## src/rtl/topk_drain.sv

```systemverilog
// Streams the top-K elements of each descending sorted vector over valid/ready. Build option: TOPK_DROP_CNT_EN adds drop_cnt_o.
// Latency: a vector captured into an empty buffer appears as rank 0 on the next cycle. Each handshake then advances one element.
// Backpressure: this block never stalls its input. It buffers two vectors and drops a third vector while the buffer is full.
module topk_drain #(
  parameter int DATAWIDTH  = 8,
  parameter int DATALENGTH = 32,
  parameter int K          = 8,
  localparam int RANKW     = (DATALENGTH > 1) ? $clog2(DATALENGTH) : 1
) (
  input  logic                                 clk_i,
  input  logic                                 rstn_i,
  input  logic                                 in_valid_i,
  input  logic [DATALENGTH-1:0][DATAWIDTH-1:0] x_i,
  input  logic                                 clr_ovf_i,
  output logic                                 y_valid_o,
  input  logic                                 y_ready_i,
  output logic [DATAWIDTH-1:0]                 y_o,
  output logic [RANKW-1:0]                     y_rank_o,
  output logic                                 y_last_o,
  output logic                                 busy_o,
  output logic                                 overflow_o
`ifdef TOPK_DROP_CNT_EN
  ,
  output logic [15:0]                          drop_cnt_o
`endif
);

  localparam int KW = (K > 1) ? $clog2(K) : 1;
  localparam logic [RANKW-1:0] LAST_RANK = RANKW'(K - 1);
  localparam logic [0:0] IDLE  = 1'b0;
  localparam logic [0:0] DRAIN = 1'b1;

  if (K < 1 || K > DATALENGTH) begin : g_bad_k
    $error("topk_drain: K must lie in 1..DATALENGTH");
  end

  logic [DATAWIDTH-1:0] mem [2][K];
  logic                 wr_ptr, rd_ptr;
  logic [1:0]           count;
  logic [RANKW-1:0]     rank;
  logic [0:0]           state;
  logic                 overflow;
  logic                 hs, pop, cap, drop, at_last, full;
  logic                 unused_x;

  // Elements beyond rank K-1 are never stored.
  assign unused_x = ^x_i;

  assign full    = (count == 2'd2);
  assign at_last = (rank == LAST_RANK);
  assign hs      = y_valid_o & y_ready_i;
  assign pop     = hs & at_last;
  assign cap     = in_valid_i & (~full | pop);
  assign drop    = in_valid_i & full & ~pop;

  assign y_valid_o  = (count != 2'd0);
  assign y_o        = y_valid_o ? mem[rd_ptr][rank[KW-1:0]] : '0;
  assign y_rank_o   = rank;
  assign y_last_o   = y_valid_o & at_last;
  assign busy_o     = (state == DRAIN);
  assign overflow_o = overflow;

  always_ff @(posedge clk_i) begin
    if (cap) begin
      for (int j = 0; j < K; j++) begin
        mem[wr_ptr][j] <= x_i[j];
      end
    end
  end

  always_ff @(posedge clk_i or negedge rstn_i) begin
    if (!rstn_i) begin
      wr_ptr   <= 1'b0;
      rd_ptr   <= 1'b0;
      count    <= 2'd0;
      rank     <= '0;
      state    <= IDLE;
      overflow <= 1'b0;
    end else begin
      if (cap) wr_ptr <= ~wr_ptr;
      if (pop) rd_ptr <= ~rd_ptr;
      case ({cap, pop})
        2'b10:   count <= count + 2'd1;
        2'b01:   count <= count - 2'd1;
        default: count <= count;
      endcase
      if (hs) rank <= at_last ? '0 : rank + RANKW'(1);
      case (state)
        IDLE:    if (cap) state <= DRAIN;
        DRAIN:   if (pop && count == 2'd1 && !cap) state <= IDLE;
        default: state <= IDLE;
      endcase
      // A drop in the same cycle as a clear leaves the flag set.
      if (drop)           overflow <= 1'b1;
      else if (clr_ovf_i) overflow <= 1'b0;
    end
  end

`ifdef TOPK_DROP_CNT_EN
  logic [15:0] drop_cnt;
  assign drop_cnt_o = drop_cnt;

  always_ff @(posedge clk_i or negedge rstn_i) begin
    if (!rstn_i) begin
      drop_cnt <= 16'd0;
    end else if (clr_ovf_i) begin
      drop_cnt <= drop ? 16'd1 : 16'd0;
    end else if (drop && drop_cnt != 16'hFFFF) begin
      drop_cnt <= drop_cnt + 16'd1;
    end
  end
`endif

endmodule

```

## config.mk

```make
export PLATFORM = asap7
export DESIGN_NAME = topk_drain
export DESIGN_NICKNAME = d
export VERILOG_FILES = /design/src/rtl/topk_drain.sv
export SDC_FILE = /design/constraint.sdc
export NUM_CORES = 1
export LEC_CHECK = 0
export ABC_AREA = 1
export BUFFER_PORTS_ARGS = -buffer_cell BUFx3_ASAP7_75t_R
export CAP_MARGIN = 20
export CELL_PAD_IN_SITES_DETAIL_PLACEMENT = 2
export CELL_PAD_IN_SITES_GLOBAL_PLACEMENT = 2
export CORE_MARGIN = 2.5
export CORE_UTILIZATION = 36
export CORNER = TC
export CTS_CLUSTER_SIZE = 10
export DETAILED_ROUTE_END_ITERATION = 10
export GPL_TIMING_DRIVEN = 0
export PLACE_DENSITY_LB_ADDON = 0.1
export SYNTH_ARGS = -nofsm -noshare
export SYNTH_HDL_FRONTEND = slang
export SYNTH_SLANG_ARGS = --single-unit
```

## constraint.sdc

```tcl
# times in ps, capacitances in fF
create_clock -name clk_i -period 690 [get_ports clk_i]
set_input_delay 34.5 -clock clk_i [delete_from_list [all_inputs] [get_ports clk_i]]
set_output_delay 34.5 -clock clk_i [all_outputs]
set_load 5 [all_outputs]
```

After elaboration in Yosys (flattened, before gate mapping):

Memories as Yosys holds them, arrays and structs flattened.
Cells that the tools add are included.

* latch bits: 0
* logic and storage cells: 47
* bits of input ports: 261
* memories kept: 1
* bits in writable memories: 128
* bits in read-only memories: 0
* bits in registers: 11

Memories
* mem: words 2, bits a word 64, rd ports 1, clocked after memory_dff 0, write ports 1, RTL line 37 `logic [DATAWIDTH-1:0] mem [2][K];`

* $add $sub $neg: 3
* reductions and logical operators: 6
* muxes and demuxes: 12
* bitwise gates (word level): 13
* multiply operators: 0
* magnitude comparators: 1
* shifts and indexed selects: 0
* div/mod/pow operators: 0
* equal/unequal tests: 5

Operators with widths (count)
* $bmux W8 S3: 1
* $mux W8: 3
* $and A1 B1 Y1: 6
* $reduce_bool A2 Y1: 3
* $add A5 B1 Y5 const B: 1
* $eq A5 B3 Y1 const B: 1
* $mux W1: 5
* $mux W5: 1
* $not A1 Y1: 5
* $eq A2 B1 Y1 const B: 2
* $eq A2 B2 Y1 const B: 2
* $ge A4 B4 Y1 const B: 1
* $not A3 Y4: 1
* $pmux W2 S2: 1
* $add A2 B1 Y2 const B: 1
* $logic_and A1 B1 Y1: 2
* $pmux W1 S2: 1
* $sub A2 B1 Y2 const B: 1
* $logic_not A1 Y1: 1
* $or A1 B1 Y1: 1

Depth between registers and ports, before layout:

Gate-level depths: netlist (run 1).

* depth in word-level cells: 9
* depth in mapped cells: 10

Worst setup path after synthesis (run 1):

OpenSTA, ideal clock, no wires.

* path kind: register to register
* from: reg rank[3], in the netlist y_rank_o[3]
* to: mem mem[1][46] (netlist bit)
* setup time: 20.6 ps
* path buffers: 2
* cell stages (with the launch flop): 10
* path slack: 384.0 ps
* data arrival time: 285.4 ps
* clock period less this slack: 306.0 ps
* cells stage by stage: DFFASRHQNx1 -> INVx1 -> NOR2x1 -> NAND3x1 -> OAI21x1 -> NAND2x2 -> BUFx12f -> BUFx4f -> OAI21x1 -> NAND2x1

* word-level cells in the longest chain between the ends: 6

Ends and longest elaborated chain
* start, declared: RTL line 40 `logic [RANKW-1:0] rank;`
* start signal, assigned: RTL line 87 `if (hs) rank <= at_last ? '0 : rank + RANKW'(1);`
* $eq A5 B3 Y1: RTL line 50 `assign at_last = (rank == LAST_RANK);`
* $and A1 B1 Y1: RTL line 52 `assign pop = hs & at_last;`
* $or A1 B1 Y1: RTL line 53 `assign cap = in_valid_i & (~full | pop);`
* $and A1 B1 Y1: RTL line 53
* $mux W1: RTL line 64 `if (cap) begin`
* $mux W1 (not written as such): RTL line 66 `mem[wr_ptr][j] <= x_i[j];`
* end, declared: RTL line 37

Every way passes these cells.

Final worst setup path (run 1):

* from: reg rank[0], in the netlist y_rank_o[0]
* to: out y_o[1]

* word-level cells in the longest chain between the ends: 5

Ends and longest elaborated chain
* $not A3 Y4 (not written as such): RTL line 57 `assign y_o = y_valid_o ? mem[rd_ptr][rank[KW-1:0]] : '0;`
* $bmux W8 S3: RTL line 57
* $mux W8 (not written as such) (2 in series): RTL line 57
* $mux W8: RTL line 57
* end, declared: RTL line 17 `output logic [DATAWIDTH-1:0] y_o,`

Every way passes these cells. The select of a mux whose other input is x is not followed.

==> out/qor.yml, run 1 <==
status:
  outcome: "completed"
global_routing:
  grt_pass1_wl_um: 5410
  grtUsageTotal_pct: 7.82
  grt_pass1_vias: 9322
  grt_overflow_total: 0
  grt_max_degree: 17
power_and_ir_drop:
  seqPwrFrac_pct: 27.4
  leakage_nw: 117
  p_clk_share_pct: 13.8
  ir_drop_uv: 2690
  sw_frac_of_total_pct: 46.0
  internal-power_mw: 0.987
  power.total_mw: 1.83
  combPwrFrac_pct: 58.9
  p_per_area_nw_per_um2: 11700
  p_switching_mw: 0.840
synthesis:
  synth_area_sq_um: 128
  synth.area.top_cells: "DFFHQNx1 29%, NAND3x1 18%, OAI21x1 15%"
  yosys_warnings: 1
  synth_top_area_share_pct: 29.1
  ys_seq_area_share_pct: 32.3
  yosysUniqueCellTypes: 28
  yosys.area.top_type: "DFFHQNx1"
  async_reset_ff_share_pct: 7.91
  avgSynthCellArea_sq_um: 0.129
  ys_ff_latch: 139
  ys_dominant_reg_cell: "DFFHQNx1"
  postSynthCellCount: 998
timing:
  min_period_ps: 465
  max_freq_ghz: 2.15
  rsz0062_at_grt: "false"
  setup_viol: 0
  relSlewSlack_pct: 72.2
  drv_slew: 0
  fin_tns_setup_ps: 0
  layout_setup_ws_ps: 225
  finalHoldViolations: 0
  skew_ps: 4.72
  tightest_slew_ps: 89.0
  period_share_pct: 67.3
final_layout:
  layout_commonest_cell: "BUFx2"
  drive_gt1_share_pct: 31.4
  final_cell_mix: "188 x BUFx2, 163 x OAI21x1, 142 x NAND3x1"
  diodes: 0
  layout.nets: 1511
  fin_area_sq_um: 156
  multi_input_area_sq_um: 72.9
  fill_cells: 2361
  areaGrowthSynthToFinish_pct: 21.3
  regArea_sq_um: 41.5
  fin_cells: 1401
cts:
  ctsLongestPathBuffers: 2
  path_clk_slew_ps: 15
  cts_tree: "built"
  cts-buffers-inserted: 17
  cts_setup_buffers: 0
  cts_sinks: 139
  cts-root-buf: "BUFx4"
  clkLatencyLatePin_ps: 86
  cts_max_level: 4
route:
  drc: 0
  viasPerCell: 6.68
  drt-total-wl_um: 3630
  vias: 9363
  drt_iter0_markers: 86
  drtAntennaViolNets: 0
  post_drt_wl_per_cell_um: 2.59
  drtPass1Iterations: 4
floorplanning:
  fp-row-count: 69
  dieWidth_um: 23.9
  ios: 278
  die_height_um: 23.9
  initial_core_util_pct: 36.6
  die_area_sq_um: 571
  core_area_sq_um: 351
critical_path:
  cp-end-kind: "output pin"
  cp_data_arrival_time_ps: 430
  crit_path_max_incr_delay_ps: 74
  rr_worst_depth: 9
  crit_fanout: 10
  cp_num_cells: 9
  worstSetupStartpointType: "register"
  cp_slowest_cell: "DFFASRHQNx1"
  crit_required_ps: 656
  worstSetupPathType: "reg -> out"
  critPathTopFamily: "buffers and inverters"
  crit_chain: "BUFx2 > NAND2x1 > BUFx2 > AOI21x1 > AOI21x1 > OAI21x1 > NOR2x1 > NOR2x1 > BUFx3"
  critical_path_buf_inv_count: 3
min_path:
  min_path_cells: 5
  hold_path.class: "in -> reg"
place:
  place.gp.congestion: 0.554
  dpl.hpwl_um: 2620
  dp_cells: 1231
  place_area_sq_um: 140
  port-buffer-count: 85
  detailedPlace.worstSlack_ps: 320
run:
  maxCapViolations: 0
==> worst min-delay path: stages <==
cell     delay [ps]
BUFx2            13
BUFx3            15
BUFx2            17
OAI22x1           8
BUFx2            17
==> synth_stat cells (4+ instances only) <==
library cell and count:
OAI21x1 163, BUFx2 45, BUFx4f 12, NAND3x1 142
AND2x2 26, XOR2x2 7, BUFx3 4, DFFHQNx1 128
DFFASRHQNx1 11, INVx1 138, NOR2x1 50, AOI21x1 23
NAND2x1 136, BUFx6f 15, NAND2x2 5, OA21x2 20
AO21x1 35, OR3x1 25
==> power by group through the flow <==
stage / Sequential (mW) / Combinational (mW) / Clock, mW
global placement: 0.509 / 1.06 / 0
finish: 0.500 / 1.08 / 0.251
global route: 0.507 / 1.13 / 0.262
floorplan: 0.502 / 0.879 / 0
CTS: 0.502 / 1.08 / 0.255
detailed placement: 0.510 / 1.07 / 0
==> worst paths after layout <==
check,start,to,slack [ps]
hold reg to reg,mem[0][28],mem[0][28],62
max in group asynchronous,rstn_i,y_rank_o[2],655
hold / removal,clr_ovf_i,overflow_o,5
setup reg to reg,y_rank_o[1],mem[0][24],344
setup / recovery,y_rank_o[0],y_o[1],225
min in group asynchronous,rstn_i,y_rank_o[4],10
==> state kept, by name, indices dropped and copies added, names as in the netlist <==
signal,count
mem,128
y_rank_o,5
count,2
busy_o,1
overflow_o,1
rd_ptr,1
wr_ptr,1
==> logic make-up (layout without fill, tap and decap cells) <==
group           count (synthesis)  in the layout  share of synthesized area (%)
compound gates                243            243                           21.1
xor+xnor                        7              7                          0.874
simple gates                  387            387                           34.8
other cells                     1             11                         0.0341
flops                         139            139                           32.3
buf+inv                       221            476                           10.9
==> metal layers <==
| layer | track usage (%) | wire length [um] |
|---|---|---|
| M7 | 0 | 0 |
| M6 | 0 | 0 |
| M5 | 1.96 | 109 |
| M4 | 2.19 | 205 |
| M3 | 15.8 | 1730 |
| M2 | 17.8 | 1580 |
==> through the flow <==
stage               hold WS, ps  utilization (%)
finish                     5.47             44.4
global route              0.304             44.4
CTS                       0.251             44.4
detailed placement         34.5             40.0
global placement           34.4             40.0
floorplan                  13.3                -
==> layout make-up <==
type,count,area share (%)
sequential,139,26.6
timing repair buffer,223,11.2
buffer,80,5.01
tie,11,0.309
clock inverter,3,0.140
multi-input combinational,637,46.8
tap,138,2.58
inverter,141,4.00
clock buffer,29,3.34
==> repair_timing <==
action                                 in CTS  in global routing
resized for setup                           0                  0
hold buffers                              138                  0
endpoints found under the hold margin     142                  0
(Power assumes the default switching activity.)
==> run 2: changes to the inputs <==
--- a/config.mk
+++ b/config.mk
@@ -5,13 +5,13 @@
 export SDC_FILE = /design/constraint.sdc
 export NUM_CORES = 1
 export LEC_CHECK = 0
-export ABC_AREA = 1
+export ABC_AREA = 0
 export BUFFER_PORTS_ARGS = -buffer_cell BUFx3_ASAP7_75t_R
 export CAP_MARGIN = 20
 export CELL_PAD_IN_SITES_DETAIL_PLACEMENT = 2
 export CELL_PAD_IN_SITES_GLOBAL_PLACEMENT = 2
 export CORE_MARGIN = 2.5
-export CORE_UTILIZATION = 36
+export CORE_UTILIZATION = 28
 export CORNER = TC
 export CTS_CLUSTER_SIZE = 10
 export DETAILED_ROUTE_END_ITERATION = 10
==> constraint.sdc (replaced) <==
# times in ps, capacitances in fF
create_clock -name clk_i -period 390 [get_ports clk_i]
set_input_delay 19.5 -clock clk_i [delete_from_list [all_inputs] [get_ports clk_i]]
set_output_delay 19.5 -clock clk_i [all_outputs]
set_load 5 [all_outputs]
==> run 2 against run 1 <==
Sequential share of layout area rose by 5.0 points. Synthesized cell count fell by 27%. Design area fell by 16%. The flow now finishes with violations (negative setup slack). Die area fell by 4.1%. Largest power group unchanged. First-iteration DRC count fell by 8.1%. Critical endpoint is now y_o[3]. Worst hold slack improved by 0.39 ps. Combinational power rose by 44%. Critical path depth fell by 1. Routed wire length fell by 15%.
==> out/qor.yml, run 2 <==
global_routing:
  grt_pass1_vias: 7868
  grt_max_degree: 17
  grtUsageTotal_pct: 6.68
  grt_pass1_wl_um: 4500
  grt_overflow_total: 0
final_layout:
  final_cell_mix: "256 x BUFx2, 128 x DFFHQNx1, 121 x AO21x1"
  multi_input_area_sq_um: 44.0
  areaGrowthSynthToFinish_pct: 38.5
  fin_cells: 1239
  regMostFlops: "mem"
  diodes: 0
  regArea_sq_um: 41.5
  fill_cells: 2097
  drive_gt1_share_pct: 50.5
  largest_register_ffs: 128
  layout_commonest_cell: "BUFx2"
  layout.nets: 1353
timing:
  skew_ps: 5.05
  relSlewSlack_pct: 78.8
  fin_tns_setup_ps: -3.68
  rsz0062_at_grt: "true"
  min_period_ps: 391
  layout_setup_ws_ps: -1.19
  setup_viol: 4
  period_share_pct: 100
  max_freq_ghz: 2.56
  drv_slew: 0
  finalHoldViolations: 0
  tightest_slew_ps: 67.8
route:
  drtAntennaViolNets: 0
  drc: 0
  vias: 7967
  drt_iter0_markers: 79
  drtPass1Iterations: 4
  post_drt_wl_per_cell_um: 2.49
  viasPerCell: 6.43
  drt-total-wl_um: 3090
synthesis:
  ys_ff_latch: 139
  synth_area_sq_um: 94.8
  async_reset_ff_share_pct: 7.91
  yosys-top-cells-count: "128 x DFFHQNx1, 121 x AO21x1, 96 x NOR2x1"
  synth_top_area_share_pct: 39.4
  synth.most_common_cell: "DFFHQNx1"
  yosysUniqueCellTypes: 28
  ys_dominant_reg_cell: "DFFHQNx1"
  yosys.area.top_type: "DFFHQNx1"
  yosys_warnings: 1
  avgSynthCellArea_sq_um: 0.129
  synth.area.top_cells: "DFFHQNx1 39%, AO21x1 11%, NOR2x1 8.9%"
  postSynthCellCount: 732
  ys_seq_area_share_pct: 43.8
status:
  violations: "negative setup slack"
  outcome: "complete, but fails checks"
cts:
  cts-buffers-inserted: 17
  cts_sinks: 139
  cts_tree: "built"
  path_clk_slew_ps: 16
  cts_max_level: 4
  ctsLongestPathBuffers: 2
  clkLatencyLatePin_ps: 85
  cts-root-buf: "BUFx4"
critical_path:
  crit_required_ps: 371
  critPathMostFrequentCell: "BUFx6f"
  crit_chain: "BUFx6f > BUFx12f > AND2x4 > BUFx6f > OA211x2 > OR4x1 > AND3x1 > BUFx3"
  critical_path_buf_inv_count: 4
  rr_worst_depth: 8
  critPathTopFamily: "buffers and inverters"
  cp_num_cells: 8
  cp_slowest_cell: "DFFASRHQNx1"
  reg2reg_slack_ps: 32
  crit_fanout: 7
  cp-end-kind: "output pin"
  worstSetupPathType: "reg -> out"
  worstSetupStartpointType: "register"
  cp_data_arrival_time_ps: 372
  crit_path_max_incr_delay_ps: 60
power_and_ir_drop:
  ir_drop_uv: 4830
  p_per_area_nw_per_um2: 22400
  power.total_mw: 2.94
  leakage_nw: 115
floorplanning:
  die_area_sq_um: 547
  core_area_sq_um: 331
  initial_core_util_pct: 28.6
  fp-row-count: 67
  dieWidth_um: 23.4
  die_height_um: 23.4
  ios: 278
place:
  dp_cells: 961
  place.gp.congestion: 0.560
  port-buffer-count: 85
  detailedPlace.worstSlack_ps: 34.8
  dpl.hpwl_um: 2240
run:
  maxCapViolations: 0
min_path:
  min_path_cells: 5
  hold_path.class: "in -> reg"
==> run 2: path summary, 6_finish.rpt <==
kind / end / startpoint
max: y_o[3] / y_rank_o[0]
max reg2reg: mem[1][44] / count[0]
min in group asynchronous: busy_o / rstn_i
max in group asynchronous: rd_ptr / rstn_i
min: mem[0][20] / x_i[44]
min reg2reg: mem[0][21] / mem[0][21]
==> run 2: timing repair <==
item,CTS,global route
pin swaps,13,2
hold endpoints to repair,149,37
endpoints found under the setup margin,8,8
resized for setup,37,7
setup buffers,3,0
gates cloned,1,0
hold buffers,202,40
==> run 2: worst min-delay path: stages <==
cell,delay (ps)
BUFx2,15
BUFx3,16
BUFx2,18
AND2x2,19
AO21x1,17
==> run 2: metal layers <==
metal,GRT usage (%),up-vias,wire [um]
M1,-,3127,-
M2,15.1,4460,1370
M3,12.9,325,1420
M4,2.39,55,199
M5,2.00,0,103
M6,0,0,0
M7,0,-,0
==> run 2: stage by stage <==
step / util (%) / instance area (sq um) / hold WS (ps)
2_1_floorplan: - / 95.2 / -1.66
3_3_place_gp: 32.2 / 107 / 19.2
3_5_place_dp: 32.2 / 107 / 19.5
4_1_cts: 38.7 / 128 / -47.1
5_1_grt: 39.6 / 131 / 0.168
6_report: 39.6 / 131 / 5.86
==> run 2: power breakdown <==
group | total [mW] | switching (mW) | internal (mW)
clock network | 0.422 | 0.167 | 0.255
registers | 0.966 | 0.150 | 0.816
logic | 1.55 | 0.725 | 0.821
==> run 2: cell type report <==
class / count / share of cell area (%)
Clock buffer: 28 / 3.75
Buffer: 53 / 5.52
Timing Repair Buffer: 331 / 19.4
Sequential cell: 139 / 31.6
Inverter: 77 / 2.59
Clock inverter: 4 / 0.222
Tie cell: 11 / 0.367
Multi-Input combinational cell: 462 / 33.5
Tap cell: 134 / 2.98
==> run 2: logic make-up after synthesis <==
group                     Yosys count  synth area share, %
DFF                               139                 43.8
AOI/OAI and AO/OA                 218                 22.7
xor gates and xnor gates            7                 1.18
other                               1               0.0462
and+or+nand+nor                   237                 22.6
buffers and inverters             130                 9.76
==> run 3: changes to the inputs <==
--- a/config.mk
+++ b/config.mk
@@ -5,13 +5,13 @@
 export SDC_FILE = /design/constraint.sdc
 export NUM_CORES = 1
 export LEC_CHECK = 0
-export ABC_AREA = 0
+export ABC_AREA = 1
 export BUFFER_PORTS_ARGS = -buffer_cell BUFx3_ASAP7_75t_R
 export CAP_MARGIN = 20
 export CELL_PAD_IN_SITES_DETAIL_PLACEMENT = 2
 export CELL_PAD_IN_SITES_GLOBAL_PLACEMENT = 2
 export CORE_MARGIN = 2.5
-export CORE_UTILIZATION = 28
+export CORE_UTILIZATION = 31
 export CORNER = TC
 export CTS_CLUSTER_SIZE = 10
 export DETAILED_ROUTE_END_ITERATION = 10
==> run 3 against run 2 <==
The run still ends with negative setup slack unresolved. Routed wire length grew 28%. Non-clock buffer count is 72 higher. Worst hold slack gained 3.3 ps. Sequential power fell by 8.0%. Cell count is 26% higher. Via count up 24%. First-iteration DRC count up 25%. Design area rose by 29%. Worst setup slack improved by 0.30 ps. Maximum frequency hardly changed. Die area up 17%. Highest routed layer unchanged.
==> out/qor.yml, run 3 (synthesis results as in run 1) <==
status:
  outcome: "complete, but fails checks"
  violations: "negative setup slack"
route:
  drc: 0
  viasPerCell: 6.34
  drtAntennaViolNets: 0
  post_drt_wl_per_cell_um: 2.54
  drt-total-wl_um: 3970
  drtPass1Iterations: 4
  vias: 9910
  drt_iter0_markers: 99
cts:
  clkLatencyLatePin_ps: 88
  path_clk_slew_ps: 16
  cts_sinks: 139
  cts_tree: "built"
  cts-root-buf: "BUFx4"
  cts-buffers-inserted: 17
  ctsLongestPathBuffers: 2
  cts_max_level: 4
power_and_ir_drop:
  p_clk_share_pct: 13.7
  p_switching_mw: 1.54
  seqPwrFrac_pct: 26.0
  p_per_area_nw_per_um2: 20200
  internal-power_mw: 1.87
  sw_frac_of_total_pct: 45.1
  power.total_mw: 3.41
  ir_drop_uv: 5850
  combPwrFrac_pct: 60.3
  leakage_nw: 135
critical_path:
  crit_fanout: 10
  cp-end-kind: "output pin"
  critPathMostFrequentCell: "BUFx6f"
  cp_data_arrival_time_ps: 371
  worstSetupPathType: "reg -> out"
  crit_path_max_incr_delay_ps: 76
  crit_chain: "BUFx6f > NAND2x2 > BUFx6f > OR3x1 > NAND3x1 > OAI21x1 > NOR2x1 > BUFx3"
  critPathTopFamily: "simple AND/OR/NAND/NOR gates"
  worstSetupStartpointType: "register"
  crit_required_ps: 371
  critical_path_buf_inv_count: 3
  cp_slowest_cell: "DFFASRHQNx1"
timing:
  period_share_pct: 100
  min_period_ps: 391
  skew_ps: 4.97
  rsz0062_at_grt: "true"
  tightest_slew_ps: 89.5
  setup_viol: 1
  layout_setup_ws_ps: -0.892
  finalHoldViolations: 0
  fin_hold_ws_ps: 9.16
  fin_tns_setup_ps: -0.892
  max_freq_ghz: 2.56
  relSlewSlack_pct: 72.0
  drv_slew: 0
floorplanning:
  ios: 278
  die_area_sq_um: 643
  dieWidth_um: 25.4
  core_area_sq_um: 406
  fp-row-count: 74
  die_height_um: 25.4
  initial_core_util_pct: 31.7
place:
  place.gp.congestion: 0.542
  dpl.hpwl_um: 2740
  detailedPlace.worstSlack_ps: 34.1
  port-buffer-count: 85
global_routing:
  grtUsageTotal_pct: 7.44
  grt_pass1_wl_um: 5810
  grt_pass1_vias: 9965
  grt_max_degree: 17
  grt_overflow_total: 0
final_layout:
  drive_gt1_share_pct: 39.0
  layout.nets: 1664
  fin_util_pct: 41.8
  regMostFlops: "mem"
  layout_commonest_cell: "BUFx2"
  largest_register_ffs: 128
  final_cell_mix: "310 x BUFx2, 163 x OAI21x1, 142 x NAND3x1"
  diodes: 0
  areaGrowthSynthToFinish_pct: 31.9
run:
  maxCapViolations: 0
min_path:
  hold_path.class: "in -> reg"
-- run 3: changes by cell type in the layout (fill, tap and decap cells not counted), sizes merged, moves of 8 or more --
cell	before	now
OR4	17	0
AND2	34	26
AOI21	0	23
NAND3	0	142
BUF	412	482
AO21	129	35
INV	81	147
NAND2	70	141
NOR2	97	51
OR3	2	25
OA211	66	0
OAI21	2	163
AND3	11	0
-- run 3: repair_timing --
action / in CTS / in global routing
gates cloned: 0 / 3
setup endpoints to repair: 8 / 8
hold buffers: 258 / 23
resized for setup: 33 / 22
pin swaps: 1 / 12
setup buffers: 7 / 0
endpoints found under the hold margin: 148 / 16
-- run 3: area by class of cell --
class | count | area [sq um]
multi-input cells | 637 | 73.0
plain buffers | 80 | 9.13
clock buffers | 26 | 5.28
tie cells | 11 | 0.481
inverters | 141 | 6.28
well taps | 148 | 4.32
clock inverters | 6 | 0.496
flip-flops and latches | 139 | 41.5
fillers | 2649 | 236
repair buffers | 376 | 28.9
-- run 3: metrics by stage --
stage | instance area [sq um] | cells
detailed placement | 141 | 1241
floorplan | 129 | 1008
global placement | 141 | 1241
CTS | 167 | 1538
finish | 169 | 1564
global route | 169 | 1564
-- run 3: tightest hold or removal path, delay by kind of cell --
family	cells	cell delay [ps]
and+or+nand+nor	2	25
buffers and inverters	4	67
-- run 3: path summary, 6_finish.rpt --
kind                       cells after the start   startpoint           to  slack, ps
hold reg to reg                                3   mem[1][23]   mem[1][23]         62
hold / removal                                 6      x_i[40]   mem[0][16]          9
max in group asynchronous                      6       rstn_i  y_rank_o[1]        358
min in group asynchronous                      6       rstn_i   overflow_o          9
setup reg to reg                              12  y_rank_o[0]   mem[0][12]         21
setup / recovery                               8  y_rank_o[0]       y_o[4]       -0.9
-- run 3: power by group through the flow --
| stage | Clock [mW] | Sequential [mW] | Combinational [mW] |
|---|---|---|---|
| 2_1_floorplan | 0 | 0.887 | 1.55 |
| 3_3_place_gp | 0 | 0.902 | 1.89 |
| 3_5_place_dp | 0 | 0.903 | 1.90 |
| 4_1_cts | 0.477 | 0.890 | 2.03 |
| 5_1_grt | 0.490 | 0.901 | 2.16 |
| 6_report | 0.467 | 0.889 | 2.06 |
-- run 3: per-layer routing --
layer	global-route usage (%)	vias up	routed length, um
M1	-	3997	-
M2	17.0	5595	1770
M3	14.9	256	1900
M4	2.03	62	181
M5	2.08	0	115
M6	0	0	0
M7	0	-	0
